$ cat config.mk
export PLATFORM = ihp-sg13g2
export DESIGN_NAME = multiplier_timing_monitor
export DESIGN_NICKNAME = d
export VERILOG_FILES = /design/src/rtl/multiplier_timing_monitor_pkg.sv /design/src/rtl/multiplier_timing_monitor_sat_counter.sv /design/src/rtl/multiplier_timing_monitor.sv
export SDC_FILE = /design/constraint.sdc
export NUM_CORES = 1
export LEC_CHECK = 0
export BUFFER_PORTS_ARGS = -buffer_cell sg13g2_buf_2
export CAP_MARGIN = 25
export CORE_UTILIZATION = 51
export DETAILED_ROUTE_END_ITERATION = 8
export PLACE_DENSITY = 0.73
export SYNTH_ARGS = -nofsm -noshare
export SYNTH_HDL_FRONTEND = slang
export SYNTH_HIERARCHICAL = 1
export SYNTH_SLANG_ARGS = --single-unit
$ cat constraint.sdc
create_clock -name clk -period 3.3 [get_ports clk]
set_input_delay 0.33 -clock clk [delete_from_list [all_inputs] [get_ports clk]]
set_output_delay 0.33 -clock clk [all_outputs]
set_load 0.05 [all_outputs]
$ cat src/rtl/multiplier_timing_monitor_pkg.sv
// Shared definitions for the multiplier timing monitor: FSM encoding and default trial timeout.
package multiplier_timing_monitor_pkg;

    typedef enum logic [1:0] {
        IDLE       = 2'd0,
        WAIT_BOTH  = 2'd1,
        WAIT_OTHER = 2'd2,
        REPORT     = 2'd3
    } monitorState;

    localparam int DEFAULT_TIMEOUT = 200;

endpackage

$ cat src/rtl/multiplier_timing_monitor_sat_counter.sv
// Saturating up-counter with synchronous reset and clear; clear wins over increment.
module sat_counter #(
    parameter int W = 8
) (
    input  logic         clk,
    input  logic         rst,
    input  logic         clr,
    input  logic         inc,
    output logic [W-1:0] count
);

    always_ff @(posedge clk) begin
        if (rst) begin
            count <= '0;
        end else if (clr) begin
            count <= '0;
        end else if (inc && !(&count)) begin
            count <= count + W'(1);
        end
    end

endmodule

$ cat src/rtl/multiplier_timing_monitor.sv
// Measures completion skew between two multiplier copies sharing one start pulse and
// keeps saturating trial/leak statistics plus a sticky record of the first leaking trial.
module multiplier_timing_monitor
    import multiplier_timing_monitor_pkg::*;
#(
    parameter int SKEW_W  = 8,
    parameter int CNT_W   = 16,
    parameter int TIMEOUT = DEFAULT_TIMEOUT
) (
    input  logic              clk,
    input  logic              rst,
    input  logic              start,
    input  logic              doneOne,
    input  logic              doneTwo,
    output logic              busy,
    output logic              trialValid,
    output logic              trialLeak,
    output logic              trialTimeout,
    output logic [SKEW_W-1:0] trialSkew,
    output logic              leakSeen,
    output logic [CNT_W-1:0]  trialCount,
    output logic [CNT_W-1:0]  leakCount,
    output logic [CNT_W-1:0]  firstLeakTrial,
    output logic [SKEW_W-1:0] firstLeakSkew
);

    monitorState state, stateNext;
    logic prevOne, prevTwo, riseOne, riseTwo, firstIsOne, otherRise;
    logic reportEnter, leakNext, timeoutNext, timeoutHit;
    logic [SKEW_W-1:0] skewCnt, skewNow, skewNext;
    logic [15:0] elapsed;
    logic [CNT_W-1:0] trialCountNext;

    assign riseOne = doneOne & ~prevOne;
    assign riseTwo = doneTwo & ~prevTwo;
    assign busy = (state == WAIT_BOTH) || (state == WAIT_OTHER);
    assign trialValid = (state == REPORT);
    assign otherRise = firstIsOne ? riseTwo : riseOne;

    // elapsed is cleared on the acceptance edge, so it trails the cycle count by one
    assign timeoutHit = (elapsed == 16'(TIMEOUT - 1));

    // skewCnt trails the true skew by one; skewNow is the skew as of this cycle
    assign skewNow = (&skewCnt) ? skewCnt : skewCnt + SKEW_W'(1);
    assign trialCountNext = (&trialCount) ? trialCount : trialCount + CNT_W'(1);

    sat_counter #(.W(16)) uElapsed (
        .clk(clk), .rst(rst), .clr(state == IDLE), .inc(busy), .count(elapsed)
    );

    sat_counter #(.W(SKEW_W)) uSkew (
        .clk(clk), .rst(rst), .clr(state != WAIT_OTHER), .inc(state == WAIT_OTHER),
        .count(skewCnt)
    );

    sat_counter #(.W(CNT_W)) uTrials (
        .clk(clk), .rst(rst), .clr(1'b0), .inc(reportEnter), .count(trialCount)
    );

    sat_counter #(.W(CNT_W)) uLeaks (
        .clk(clk), .rst(rst), .clr(1'b0), .inc(reportEnter & leakNext), .count(leakCount)
    );

    always_comb begin
        stateNext   = state;
        reportEnter = 1'b0;
        leakNext    = 1'b0;
        timeoutNext = 1'b0;
        skewNext    = '0;
        case (state)
            IDLE: begin
                if (start) stateNext = WAIT_BOTH;
            end
            WAIT_BOTH: begin
                if (riseOne && riseTwo) begin
                    stateNext   = REPORT;
                    reportEnter = 1'b1;
                end else if (timeoutHit) begin
                    stateNext   = REPORT;
                    reportEnter = 1'b1;
                    leakNext    = 1'b1;
                    timeoutNext = 1'b1;
                end else if (riseOne || riseTwo) begin
                    stateNext = WAIT_OTHER;
                end
            end
            WAIT_OTHER: begin
                // completion beats a timeout landing in the same cycle
                if (otherRise || timeoutHit) begin
                    stateNext   = REPORT;
                    reportEnter = 1'b1;
                    leakNext    = 1'b1;
                    timeoutNext = !otherRise;
                    skewNext    = skewNow;
                end
            end
            default: stateNext = IDLE;
        endcase
    end

    always_ff @(posedge clk) begin
        if (rst) begin
            state          <= IDLE;
            prevOne        <= 1'b0;
            prevTwo        <= 1'b0;
            firstIsOne     <= 1'b0;
            trialLeak      <= 1'b0;
            trialTimeout   <= 1'b0;
            trialSkew      <= '0;
            leakSeen       <= 1'b0;
            firstLeakTrial <= '0;
            firstLeakSkew  <= '0;
        end else begin
            state   <= stateNext;
            prevOne <= doneOne;
            prevTwo <= doneTwo;
            if (state == WAIT_BOTH && (riseOne != riseTwo)) firstIsOne <= riseOne;
            if (reportEnter) begin
                trialLeak    <= leakNext;
                trialTimeout <= timeoutNext;
                trialSkew    <= skewNext;
                if (leakNext && !leakSeen) begin
                    leakSeen       <= 1'b1;
                    firstLeakTrial <= trialCountNext;
                    firstLeakSkew  <= skewNext;
                end
            end
        end
    end

endmodule
# --- After elaboration in Yosys (flattened, before gate mapping) ---
# Index checks and enable logic that the tools add are counted.
word_totals:
  reg_bits: 96
  input_bits: 5
  out_inout_bits: 69
  elab_cells: 76
op_classes:
  addsub: 4
  n_eq_ne: 9
  n_mux: 19
  bitwise: 5
  n_reduce_logical: 25
ops:
  columns: ["operator", "count"]
  rows:
  - ["16-bit by 1-bit adder with 16-bit output (second input constant)", 3]
  - ["16-bit AND reduction", 3]
  - ["8-bit two-way mux", 3]
  - ["16-bit by 8-bit == test with 1-bit output (second input constant)", 1]
  - ["16-bit two-way mux", 1]
  - ["2-bit two-way mux", 5]
  - ["8-bit by 1-bit adder with 8-bit output (second input constant)", 1]
  - ["8-bit AND reduction", 1]
  - ["1-bit logical AND", 7]
  - ["1-bit logical NOT", 6]
  - ["1-bit two-way mux", 6]
  - ["2-bit inequality test (second input constant)", 3]
  - ["1-bit one-hot mux with 2 select lines", 3]
  - ["2-bit one-hot mux with 3 select lines", 1]
  - ["2-bit == test (second input constant)", 2]
  - ["4-bit inequality test (second input constant)", 1]
  - ["2-bit OR reduction", 2]
  - ["1-bit AND", 3]
  - ["1-bit logical OR", 3]
  - ["3-bit AND reduction", 1]
  - ["2-bit by 1-bit == test with 1-bit output (second input constant)", 1]
  - ["2-bit logical NOT", 1]
  - ["1-bit NOT", 2]
  - ["2-bit AND reduction", 1]
  - ["1-bit inequality test", 1]

# --- Depth between registers and ports, before layout ---
# Gate-level depths: netlist of the first run.
depth:
  ltp_word: 8
  mapped_depth: 10
  ltp_nobuf: 9

# --- Cells and area by module ---
# The synthesis of the first run kept the hierarchy.
modules_own_cells:
  columns: ["module", "instances", "cells_per_inst", "area_per_inst_um2", "seq_area_each_um2"]
  rows:
  - ["sat_counter at uElapsed ...", 3, 97, 1585.8, 783.8]
  - ["multiplier_timing_monitor", 1, 280, 4572.1, 1959.6]
  - ["sat_counter at uSkew", 1, 46, 760.2, 391.9]

# --- Least setup slack after synthesis of the first run ---
# No wires, ideal clock.
synth_timing:
  kind: "register to register"
  start: "register uElapsed.count[5]"
  end: "register uTrials.count[10]"
  setup_time_ps: 118
  t_arrival_ps: 1817
  required_ps: 3182
  path_slack_ps: 1365
  path_stages_with_launch: 10
  n_path_buf: 1
  synth_period_minus_slack_ps: 1935
  path_cell_list: "dfrbpq_1 > nand2b_2 > nor4_2 > a21oi_2 > buf_2 > o21ai_1 > nand3_1 > nor3_2 > nand4_1 > mux2_1"
synth_via:
  elab_chain_cells: 5
  word_cells_on_any_way: 7
  cone_classes: "eq/ne (1); mux (4); reduce/logical (2)"
synth_lines:
  columns: ["element", "line_no", "source"]
  rows:
  - ["start: declaration", "multiplier_timing_monitor_sat_counter.sv:9", "output logic [W-1:0] count"]
  - ["start signal: assignment", "multiplier_timing_monitor_sat_counter.sv:18", "count <= count + W'(1);"]
  - ["16-bit by 8-bit == test with 1-bit output (*)", "multiplier_timing_monitor.sv:41", "assign timeoutHit = (elapsed == 16'(TIMEOUT - 1));"]
  - ["1-bit two-way mux or 1-bit logical OR (tied branches)", "multiplier_timing_monitor.sv:78, multiplier_timing_monitor.sv:89", null]
  - ["1-bit two-way mux, on equally long branches", "multiplier_timing_monitor.sv:75, multiplier_timing_monitor.sv:89", null]
  - ["1-bit one-hot mux with 2 select lines (*)", "multiplier_timing_monitor.sv:70", "case (state)"]
  - ["net reportEnter", "multiplier_timing_monitor.sv:29", "logic reportEnter, leakNext, timeoutNext, timeoutHit;"]
  - ["1-bit logical AND (*)", "multiplier_timing_monitor_sat_counter.sv:17", "end else if (inc && !(&count)) begin"]
  - ["end signal: assignment", "multiplier_timing_monitor_sat_counter.sv:18", null]
  - ["end: declaration", "multiplier_timing_monitor_sat_counter.sv:9", null]
# Mark *: on every way through the listed nets, which the timed path passes. The rest lies on a longest branch.
# A chain may end at the register's enable or synchronous reset.

# --- Worst setup path in the final report of the first run ---
# Ends and elaborated chain as after synthesis.

==> results of run 1 <==
through the flow:
stage	total power [W]	utilization, %	hold WS [ps]	std cells
final	0.00285	64.0	207	816
after detailed placement	0.00181	60.0	301	799
after global placement	0.00180	60.0	298	799
after floorplan	0.00177	-	281	711
after global routing	0.00294	64.0	188	816
after CTS	0.00288	64.0	188	816
flip-flops by register name, summed over array words and instances, names as in the netlist:
signal and count:
uTrials/count 16, uSkew/count 8, trialLeak 1, prevOne 1, firstLeakSkew 8, trialSkew 8
prevTwo 1, uElapsed/count 16, firstIsOne 1, state 2, leakSeen 1, uLeaks/count 16
trialTimeout 1, firstLeakTrial 16
placed cells by master (no fill, tap or decap), drive strengths merged, types with 15 or more instances in the layout:
cell	synthesis	routed
nand2b	15	15
a21oi	82	82
and2	24	24
mux2	30	30
nand4	17	17
a21o	20	20
o21ai	27	27
dfrbpq	96	96
nor3	26	26
buf	30	135
nand2	28	28
nand3	43	43
nor2b	32	32
tiehi	5	96
nor4	32	32
nor2	43	43
worst max path at each step:
stage | cells past startpoint | end | slack [ps]
floorplan | 9 | uTrials/count[10]$_SDFFE_PP0P_ | 1370
global placement | 10 | uTrials/count[10]$_SDFFE_PP0P_ | 1260
detailed placement | 10 | uTrials/count[10]$_SDFFE_PP0P_ | 1180
CTS | 10 | uTrials/count[10]$_SDFFE_PP0P_ | 1130
global route | 10 | uTrials/count[10]$_SDFFE_PP0P_ | 900
finish | 10 | uTrials/count[10]$_SDFFE_PP0P_ | 1120
cell usage after synthesis:
cell type,count,area [um2]
dfrbpq_1,96,4700
a21oi_2,1,14.5
buf_2,3,27.2
nand2_1,28,203
tiehi,5,36.3
nor3_1,20,181
a21oi_1,81,735
buf_8,2,47.2
tielo,1,7.26
a221oi_1,2,29.0
buf_4,2,29.0
or4_1,1,14.5
xor2_1,4,58.1
and2_1,23,209
nor4_2,8,174
nand2b_2,2,29.0
and3_1,5,63.5
nor2b_1,32,290
nor2_2,1,10.9
a22oi_1,4,43.4
or2_1,6,54.4
and2_2,1,10.9
nor4_1,24,261
inv_1,12,65.3
and3_2,3,38.1
xnor2_1,9,131
and4_1,8,116
nand2b_1,13,118
o21ai_1,27,245
nand3_1,43,390
or3_1,12,152
a21o_2,1,14.5
nor2_1,42,305
mux2_1,25,454
buf_16,1,45.4
nor3_2,6,98.0
buf_1,22,160
nand4_1,17,185
a21o_1,19,241
mux2_2,5,99.8
metal layers:
layer,track usage [%],up-vias
Metal1,-,2592
Metal2,20.8,2152
Metal3,12.6,146
Metal4,0.191,0
Metal5,0,-
where the power goes:
group / switching (W) / total, W / internal, W
clock: 0.000335 / 0.00106 / 0.000724
sequential: 0.0000132 / 0.00161 / 0.00160
combinational: 0.000127 / 0.000181 / 0.0000539
kinds of logic (layout without fill, tap and decap cells):
| group | after synthesis | in the layout | synth area share [%] |
|---|---|---|---|
| XOR/XNOR | 13 | 13 | 1.87 |
| multiplexers | 30 | 30 | 5.48 |
| buffers and inverters | 42 | 147 | 3.70 |
| AND/OR/NAND/NOR | 295 | 295 | 28.8 |
| other | 6 | 100 | 0.432 |
| flip-flops | 96 | 96 | 46.6 |
| AO/OA/AOI/OAI | 135 | 135 | 13.1 |
area by class of cell:
| cell class | count | area (um2) | share of cell area (%) |
|---|---|---|---|
| flip-flops and latches | 96 | 4700 | 38.5 |
| multi-input cells | 473 | 4970 | 40.7 |
| clock buffers | 17 | 749 | 6.14 |
| inverters | 12 | 65.3 | 0.535 |
| tie cells | 100 | 726 | 5.95 |
| repair buffers | 118 | 989 | 8.10 |
worst max-delay path: cells and delay by family (launching register included):
family,cells,cell delay [ps]
simple gates,6,1180
compound gates,2,340
flops,1,210
buf+inv,1,180
mux,1,160
==> tab_implementation.tex, run 1 <==
\begin{tabular}{lr}
\hline
Metric & Value \\
\hline
\multicolumn{2}{l}{\textbf{Status}} \\
\quad Run status & finished, violations left \\
\quad Violations in the final reports & fanout limit \\
\multicolumn{2}{l}{\textbf{Final layout}} \\
\quad Area of all placed cells without fillers & 12200 um2 \\
\quad Filler instances & 966 \\
\quad Antenna fix cells & 0 \\
\quad Count of nets after finishing & 823 \\
\quad Share of layout cells above drive strength 1 & 14.5\% \\
\quad Synth-to-Final Area Change & 20.9\% \\
\multicolumn{2}{l}{\textbf{Clocking}} \\
\quad Root Buffer & buf\_8 \\
\quad Total clock buffers created by CTS & 17 \\
\quad Count of instances resized after the clock tree is built & 0 \\
\quad Number of buffers on the longest clock path & 2 \\
\quad TritonCTS clock tree & done \\
\quad Post-CTS Setup Inserts & 0 \\
\quad H-tree depth reported by CTS & 4 \\
\quad Latest clock arrival within the worst-skew pair & 290 ps \\
\quad Quantity of hold-fixing buffers added after cts & 0 \\
\quad Number of clock sinks seen by CTS & 96 \\
\quad CTS clk-pin slew, worst paths & 30 ps \\
\multicolumn{2}{l}{\textbf{Die}} \\
\quad DIE HEIGHT & 176 um \\
\quad Floorplan die width & 176 um \\
\quad Die ar. & 30900 um2 \\
\quad Placement Rows & 36 \\
\quad Area of the core & 19100 um2 \\
\quad Number of well taps & 0 \\
\quad Initial standard-cell utilization of the core & 52.9\% \\
\quad Number of I/O pins & 74 \\
\multicolumn{2}{l}{\textbf{STA}} \\
\quad Max-fanout violation count & 1 \\
\quad Final critical delay including setup and external delays & 2180 ps \\
\quad Top achievable clock speed & 458 MHz \\
\quad Smallest setup slack after layout & 1120 ps \\
\quad Number of hold violations in the final report & 0 \\
\quad Final worst-path cycle share & 66.1\% \\
\quad Fin Clk Skew & 6.07 ps \\
\quad Slew at the pin closest to its max-slew limit & 651 ps \\
\quad Worst slew margin relative to its limit & 74.0\% \\
\quad Summed negative setup slack over all endpoints & 0 ps \\
\quad RSZ-0062 raised after global routing & false \\
\quad Setup-failing EPs final & 0 \\
\quad Max Transition Viols Final & 0 \\
\multicolumn{2}{l}{\textbf{Setup path}} \\
\quad Minimum setup slack among reg-to-reg paths & 1120 ps \\
\quad Launch point of the critical path & uElapsed/count[5]\$\_SDFFE\_PP0P\_ \\
\quad List of cells traversed by the critical path & nand2b\_2 > nor4\_2 > a21o\_1 > nand2\_1 > o21ai\_1 > nand3\_1 > nor3\_2 > buf\_1 > nand4\_1 > mux2\_1 \\
\quad R2R Path End & uTrials/count[10]\$\_SDFFE\_PP0P\_ \\
\quad Endpoint kind of the worst setup timing path & flip-flop \\
\quad Worst EP required & 3480 ps \\
\quad Launch point of the worst reg-to-reg path & uElapsed/count[5]\$\_SDFFE\_PP0P\_ \\
\quad Category of the worst setup path launch point & flip-flop \\
\quad Biggest fanout along the worst timing path & 8 \\
\quad Largest stage delay on the critical path & 340 ps \\
\quad Worst setup path category & reg2reg \\
\quad Register-to-Register Path Depth & 10 \\
\quad Crit path max-delay cell type & nand3\_1 \\
\quad Arrival time worst endpoint & 2360 ps \\
\multicolumn{2}{l}{\textbf{Drt}} \\
\quad Top layer in use & Metal4 \\
\quad Metal3 routed WL & 7960 um \\
\quad Wire per inst & 22.2 um \\
\quad Vias per Instance & 5.99 \\
\quad Iteration count of the initial detailed-routing pass & 4 \\
\quad Metal2 Routed Length & 9500 um \\
\quad Final wirelength & 18100 um \\
\quad Violation count after the first detailed-routing iteration & 266 \\
\quad DRC violation count after routing & 0 \\
\quad Length of routed Metal4 wiring & 667 um \\
\quad Vias & 4890 \\
\quad Final antenna-violating net count & 0 \\
\multicolumn{2}{l}{\textbf{Power}} \\
\quad Pwr Density & 234 nW/um2 \\
\quad Peak ir drop on the vdd network & 15.9 mV \\
\quad Pleak & 494 nW \\
\multicolumn{2}{l}{\textbf{Placed design}} \\
\quad Placed wire-length estimate after detailed placement & 14100 um \\
\quad Post-placement cell area & 11500 um2 \\
\quad Input/output buffers & 73 \\
\quad GP Congestion & 0.498 \\
\quad Placement Setup Slack & 1180 ps \\
\multicolumn{2}{l}{\textbf{Worst hold path}} \\
\quad Worst hold path cell count & 2 \\
\quad Hold Path Class & in2reg \\
\quad Worst hold endpoint & state[1]\$\_SDFFE\_PP0P\_ \\
\quad Start point of the worst min-delay path & rst \\
\multicolumn{2}{l}{\textbf{Global routing}} \\
\quad GRT Resource Usage Total & 8.16\% \\
\quad Number of antenna violations at the first check in global routing & 0 \\
\quad Global-route wire length before repair & 30100 um \\
\quad Largest net degree at the start of global routing & 17 \\
\quad Vias in the first global route & 4956 \\
\quad GRT Residual Overflow & 0 \\
\multicolumn{2}{l}{\textbf{Synthesis}} \\
\quad Mapped Area & 10100 um2 \\
\quad Share of the yosys chip area belonging to registers & 46.6\% \\
\quad Flip-flop and latch count after synthesis & 96 \\
\quad Cell count after synthesis & 617 \\
\quad Post-synthesis cell type count & 40 \\
\quad Post-synthesis area per instance & 16.4 um2 \\
\quad Warnings, synthesis & 7 \\
\multicolumn{2}{l}{\textbf{Flow run}} \\
\quad Number of max-cap violations & 0 \\
\hline
\end{tabular}
Power figures use the tool's default switching activity.
==> inputs of run 2 (changes only) <==
- clock period: 3.3 -> 2.1 ns (I/O delays scaled with it)
==> run 2 against run 1 <==
Effect of this change:
- the flow still finishes with violations (fanout limit)
- first-iteration DRC count up 39%
- final cell count rose by 0.98%
- die area unchanged
- global-route usage is 0.23 points higher
- power is 58% higher
- via count rose by 2.4%
- hold slack lost 120 ps
==> tab_implementation.tex, run 2 (synthesis results as in run 1) <==
\begin{tabular}{lr}
\hline
Metric & Value \\
\hline
\multicolumn{2}{l}{\textbf{STA}} \\
\quad Setup-failing EPs final & 0 (unchanged) \\
\quad Final critical delay including setup and external delays & 1900 ps (-285 ps) \\
\quad Smallest setup slack after layout & 203 ps (-915 ps) \\
\quad Final worst-path cycle share & 90.4\% (+24 points) \\
\quad Slew at the pin closest to its max-slew limit & 396 ps (-256 ps) \\
\quad Summed negative setup slack over all endpoints & 0 ps (unchanged) \\
\quad Fin Clk Skew & 7.49 ps (+1.42 ps) \\
\quad Max-fanout violation count & 1 (unchanged) \\
\quad Number of hold violations in the final report & 0 (unchanged) \\
\quad RSZ-0062 raised after global routing & false \\
\quad Worst slew margin relative to its limit & 84.2\% (+10 points) \\
\quad Worst-case hold slack & 83.9 ps (-123 ps) \\
\quad Top achievable clock speed & 527 MHz (+15\%) \\
\quad Max Transition Viols Final & 0 (unchanged) \\
\multicolumn{2}{l}{\textbf{Setup path}} \\
\quad Category of the worst setup path launch point & flip-flop \\
\quad List of cells traversed by the critical path & nand2b\_1 > nor4\_2 > buf\_2 > buf\_1 > a21oi\_2 > o21ai\_1 > nand3\_1 > nor3\_2 > nand4\_1 > mux2\_1 \\
\quad Endpoint kind of the worst setup timing path & flip-flop \\
\quad Worst EP required & 2280 ps (-1200 ps) \\
\quad Worst setup path category & reg2reg \\
\quad Largest stage delay on the critical path & 300 ps (-40 ps) \\
\quad Arrival time worst endpoint & 2080 ps (-280 ps) \\
\quad Crit path max-delay cell type & nor3\_2 \\
\quad Biggest fanout along the worst timing path & 8 (unchanged) \\
\multicolumn{2}{l}{\textbf{Drt}} \\
\quad DRC violation count after routing & 0 (unchanged) \\
\quad Final antenna-violating net count & 0 (unchanged) \\
\quad Violation count after the first detailed-routing iteration & 369 (+39\%) \\
\quad Wire per inst & 22.9 um (+3.0\%) \\
\quad Final wirelength & 18800 um (+4.0\%) \\
\quad Iteration count of the initial detailed-routing pass & 4 (unchanged) \\
\quad Vias & 5009 (+2.4\%) \\
\quad Vias per Instance & 6.08 (+1.4\%) \\
\multicolumn{2}{l}{\textbf{Die}} \\
\quad Number of I/O pins & 74 (unchanged) \\
\quad Area of the core & 19100 um2 (unchanged) \\
\quad Die ar. & 30900 um2 (unchanged) \\
\quad Number of well taps & 0 (unchanged) \\
\quad Initial standard-cell utilization of the core & 52.9\% (unchanged) \\
\quad Placement Rows & 36 (unchanged) \\
\quad Floorplan die width & 176 um (unchanged) \\
\quad DIE HEIGHT & 176 um (unchanged) \\
\multicolumn{2}{l}{\textbf{Clocking}} \\
\quad Root Buffer & buf\_8 \\
\quad CTS clk-pin slew, worst paths & 30 ps (about the same) \\
\quad Quantity of hold-fixing buffers added after cts & 0 (unchanged) \\
\quad Number of buffers on the longest clock path & 2 (unchanged) \\
\quad Number of clock sinks seen by CTS & 96 (unchanged) \\
\quad Total clock buffers created by CTS & 17 (unchanged) \\
\quad TritonCTS clock tree & done \\
\quad H-tree depth reported by CTS & 4 (unchanged) \\
\quad Latest clock arrival within the worst-skew pair & 300 ps (about the same) \\
\multicolumn{2}{l}{\textbf{Flow run}} \\
\quad Number of max-cap violations & 0 (unchanged) \\
\multicolumn{2}{l}{\textbf{Global routing}} \\
\quad Global Route Metal4 Usage & 0.132\% (-0.059 points) \\
\quad GRT Resource Usage Total & 8.39\% (+0.23 points) \\
\quad Metal2 Usage GRT & 22.0\% (+1.2 points) \\
\quad Largest net degree at the start of global routing & 17 (unchanged) \\
\quad GRT Residual Overflow & 0 (unchanged) \\
\quad Global-route wire length before repair & 30700 um (+2.1\%) \\
\quad Fraction of Metal3 tracks used by global routing & 12.5\% (-0.079 points) \\
\quad Most congested layer reported by global routing & Metal2 \\
\quad Number of antenna violations at the first check in global routing & 0 (unchanged) \\
\quad Vias in the first global route & 4975 (+0.38\%) \\
\multicolumn{2}{l}{\textbf{Final layout}} \\
\quad Antenna fix cells & 0 (unchanged) \\
\quad Most frequent cells in the layout & 96 x dfrbpq\_1, 96 x tiehi, 81 x a21oi\_1 \\
\quad Area of all placed cells without fillers & 12300 um2 (+0.52\%) \\
\quad Synth-to-Final Area Change & 21.6\% \\
\quad Count of nets after finishing & 831 (+0.97\%) \\
\quad Share of layout cells above drive strength 1 & 14.7\% (+0.22 points) \\
\multicolumn{2}{l}{\textbf{Power}} \\
\quad Pleak & 491 nW (-0.58\%) \\
\quad Pwr Density & 367 nW/um2 (+57\%) \\
\quad Peak ir drop on the vdd network & 3.64 mV (-77\%) \\
\multicolumn{2}{l}{\textbf{Worst hold path}} \\
\quad Hold Path Class & in2reg \\
\multicolumn{2}{l}{\textbf{Status}} \\
\quad Violations in the final reports & fanout limit \\
\quad Run status & finished, violations left \\
\multicolumn{2}{l}{\textbf{Placed design}} \\
\quad Input/output buffers & 73 (unchanged) \\
\quad Placement Setup Slack & 148 ps (-1030 ps) \\
\quad GP Congestion & 0.498 (about the same) \\
\quad Placed wire-length estimate after detailed placement & 14500 um (+2.7\%) \\
\quad Post-placement cell area & 11500 um2 (+0.40\%) \\
\hline
\end{tabular}
## run 2: changes by cell type in the layout (fill, tap and decap cells not counted)
cell and delta:
buf_1 +6, buf_2 +2, and2_1 -1, and2_2 +1
## run 2: repair_timing
item                                   CTS  global route
endpoints found under the hold margin    0             0
gates resized for setup                  0             1
setup buffers                            0             2
setup endpoints to repair                0             5
## run 2: metal layers
metal   up-vias  wire length (um)
Metal1     2610                 -
Metal2     2281             10100
Metal3      118              8150
Metal4        0               580
Metal5        -                 0
## run 2: cell type report
cell class | instances | area (um2)
Fill cell | 976 | 6810
Multi-Input combinational cell | 473 | 4970
Sequential cell | 96 | 4700
Timing Repair Buffer | 126 | 1050
Clock buffer | 17 | 749
Tie cell | 100 | 726
Inverter | 12 | 65.3
## run 2: path summary, 6_finish.rpt
check	startpoint	endpoint	slack, ps	cells past startpoint
setup / recovery	uElapsed/count[4]$_SDFFE_PP0P_	uTrials/count[10]$_SDFFE_PP0P_	200	10
hold / removal	doneOne	prevOne$_SDFF_PP0_	80	2
setup reg to reg	uElapsed/count[4]$_SDFFE_PP0P_	uTrials/count[10]$_SDFFE_PP0P_	200	10
hold reg to reg	trialTimeout$_SDFFE_PP0P_	trialTimeout$_SDFFE_PP0P_	310	1
## run 2: power by group
part	internal, W	switching, W
sequential	0.00251	0.0000214
clock	0.00114	0.000540
combinational	0.0000863	0.000204
total	0.00374	0.000765
## run 2: through the flow
stage	utilization, %	power (W)	instances
after global placement	60.3	0.00284	805
after global routing	64.3	0.00464	824
final	64.3	0.00451	824
after CTS	64.2	0.00454	822
after floorplan	-	0.00277	711
after detailed placement	60.3	0.00284	805
## run 2: critical path, delay by kind of cell, from the launching register on
kind / cells / cell delay [ps]
and+or+nand+nor: 5 / 960
buffers and inverters: 2 / 240
DFF: 1 / 220
AOI/OAI and AO/OA: 2 / 200
muxes: 1 / 160
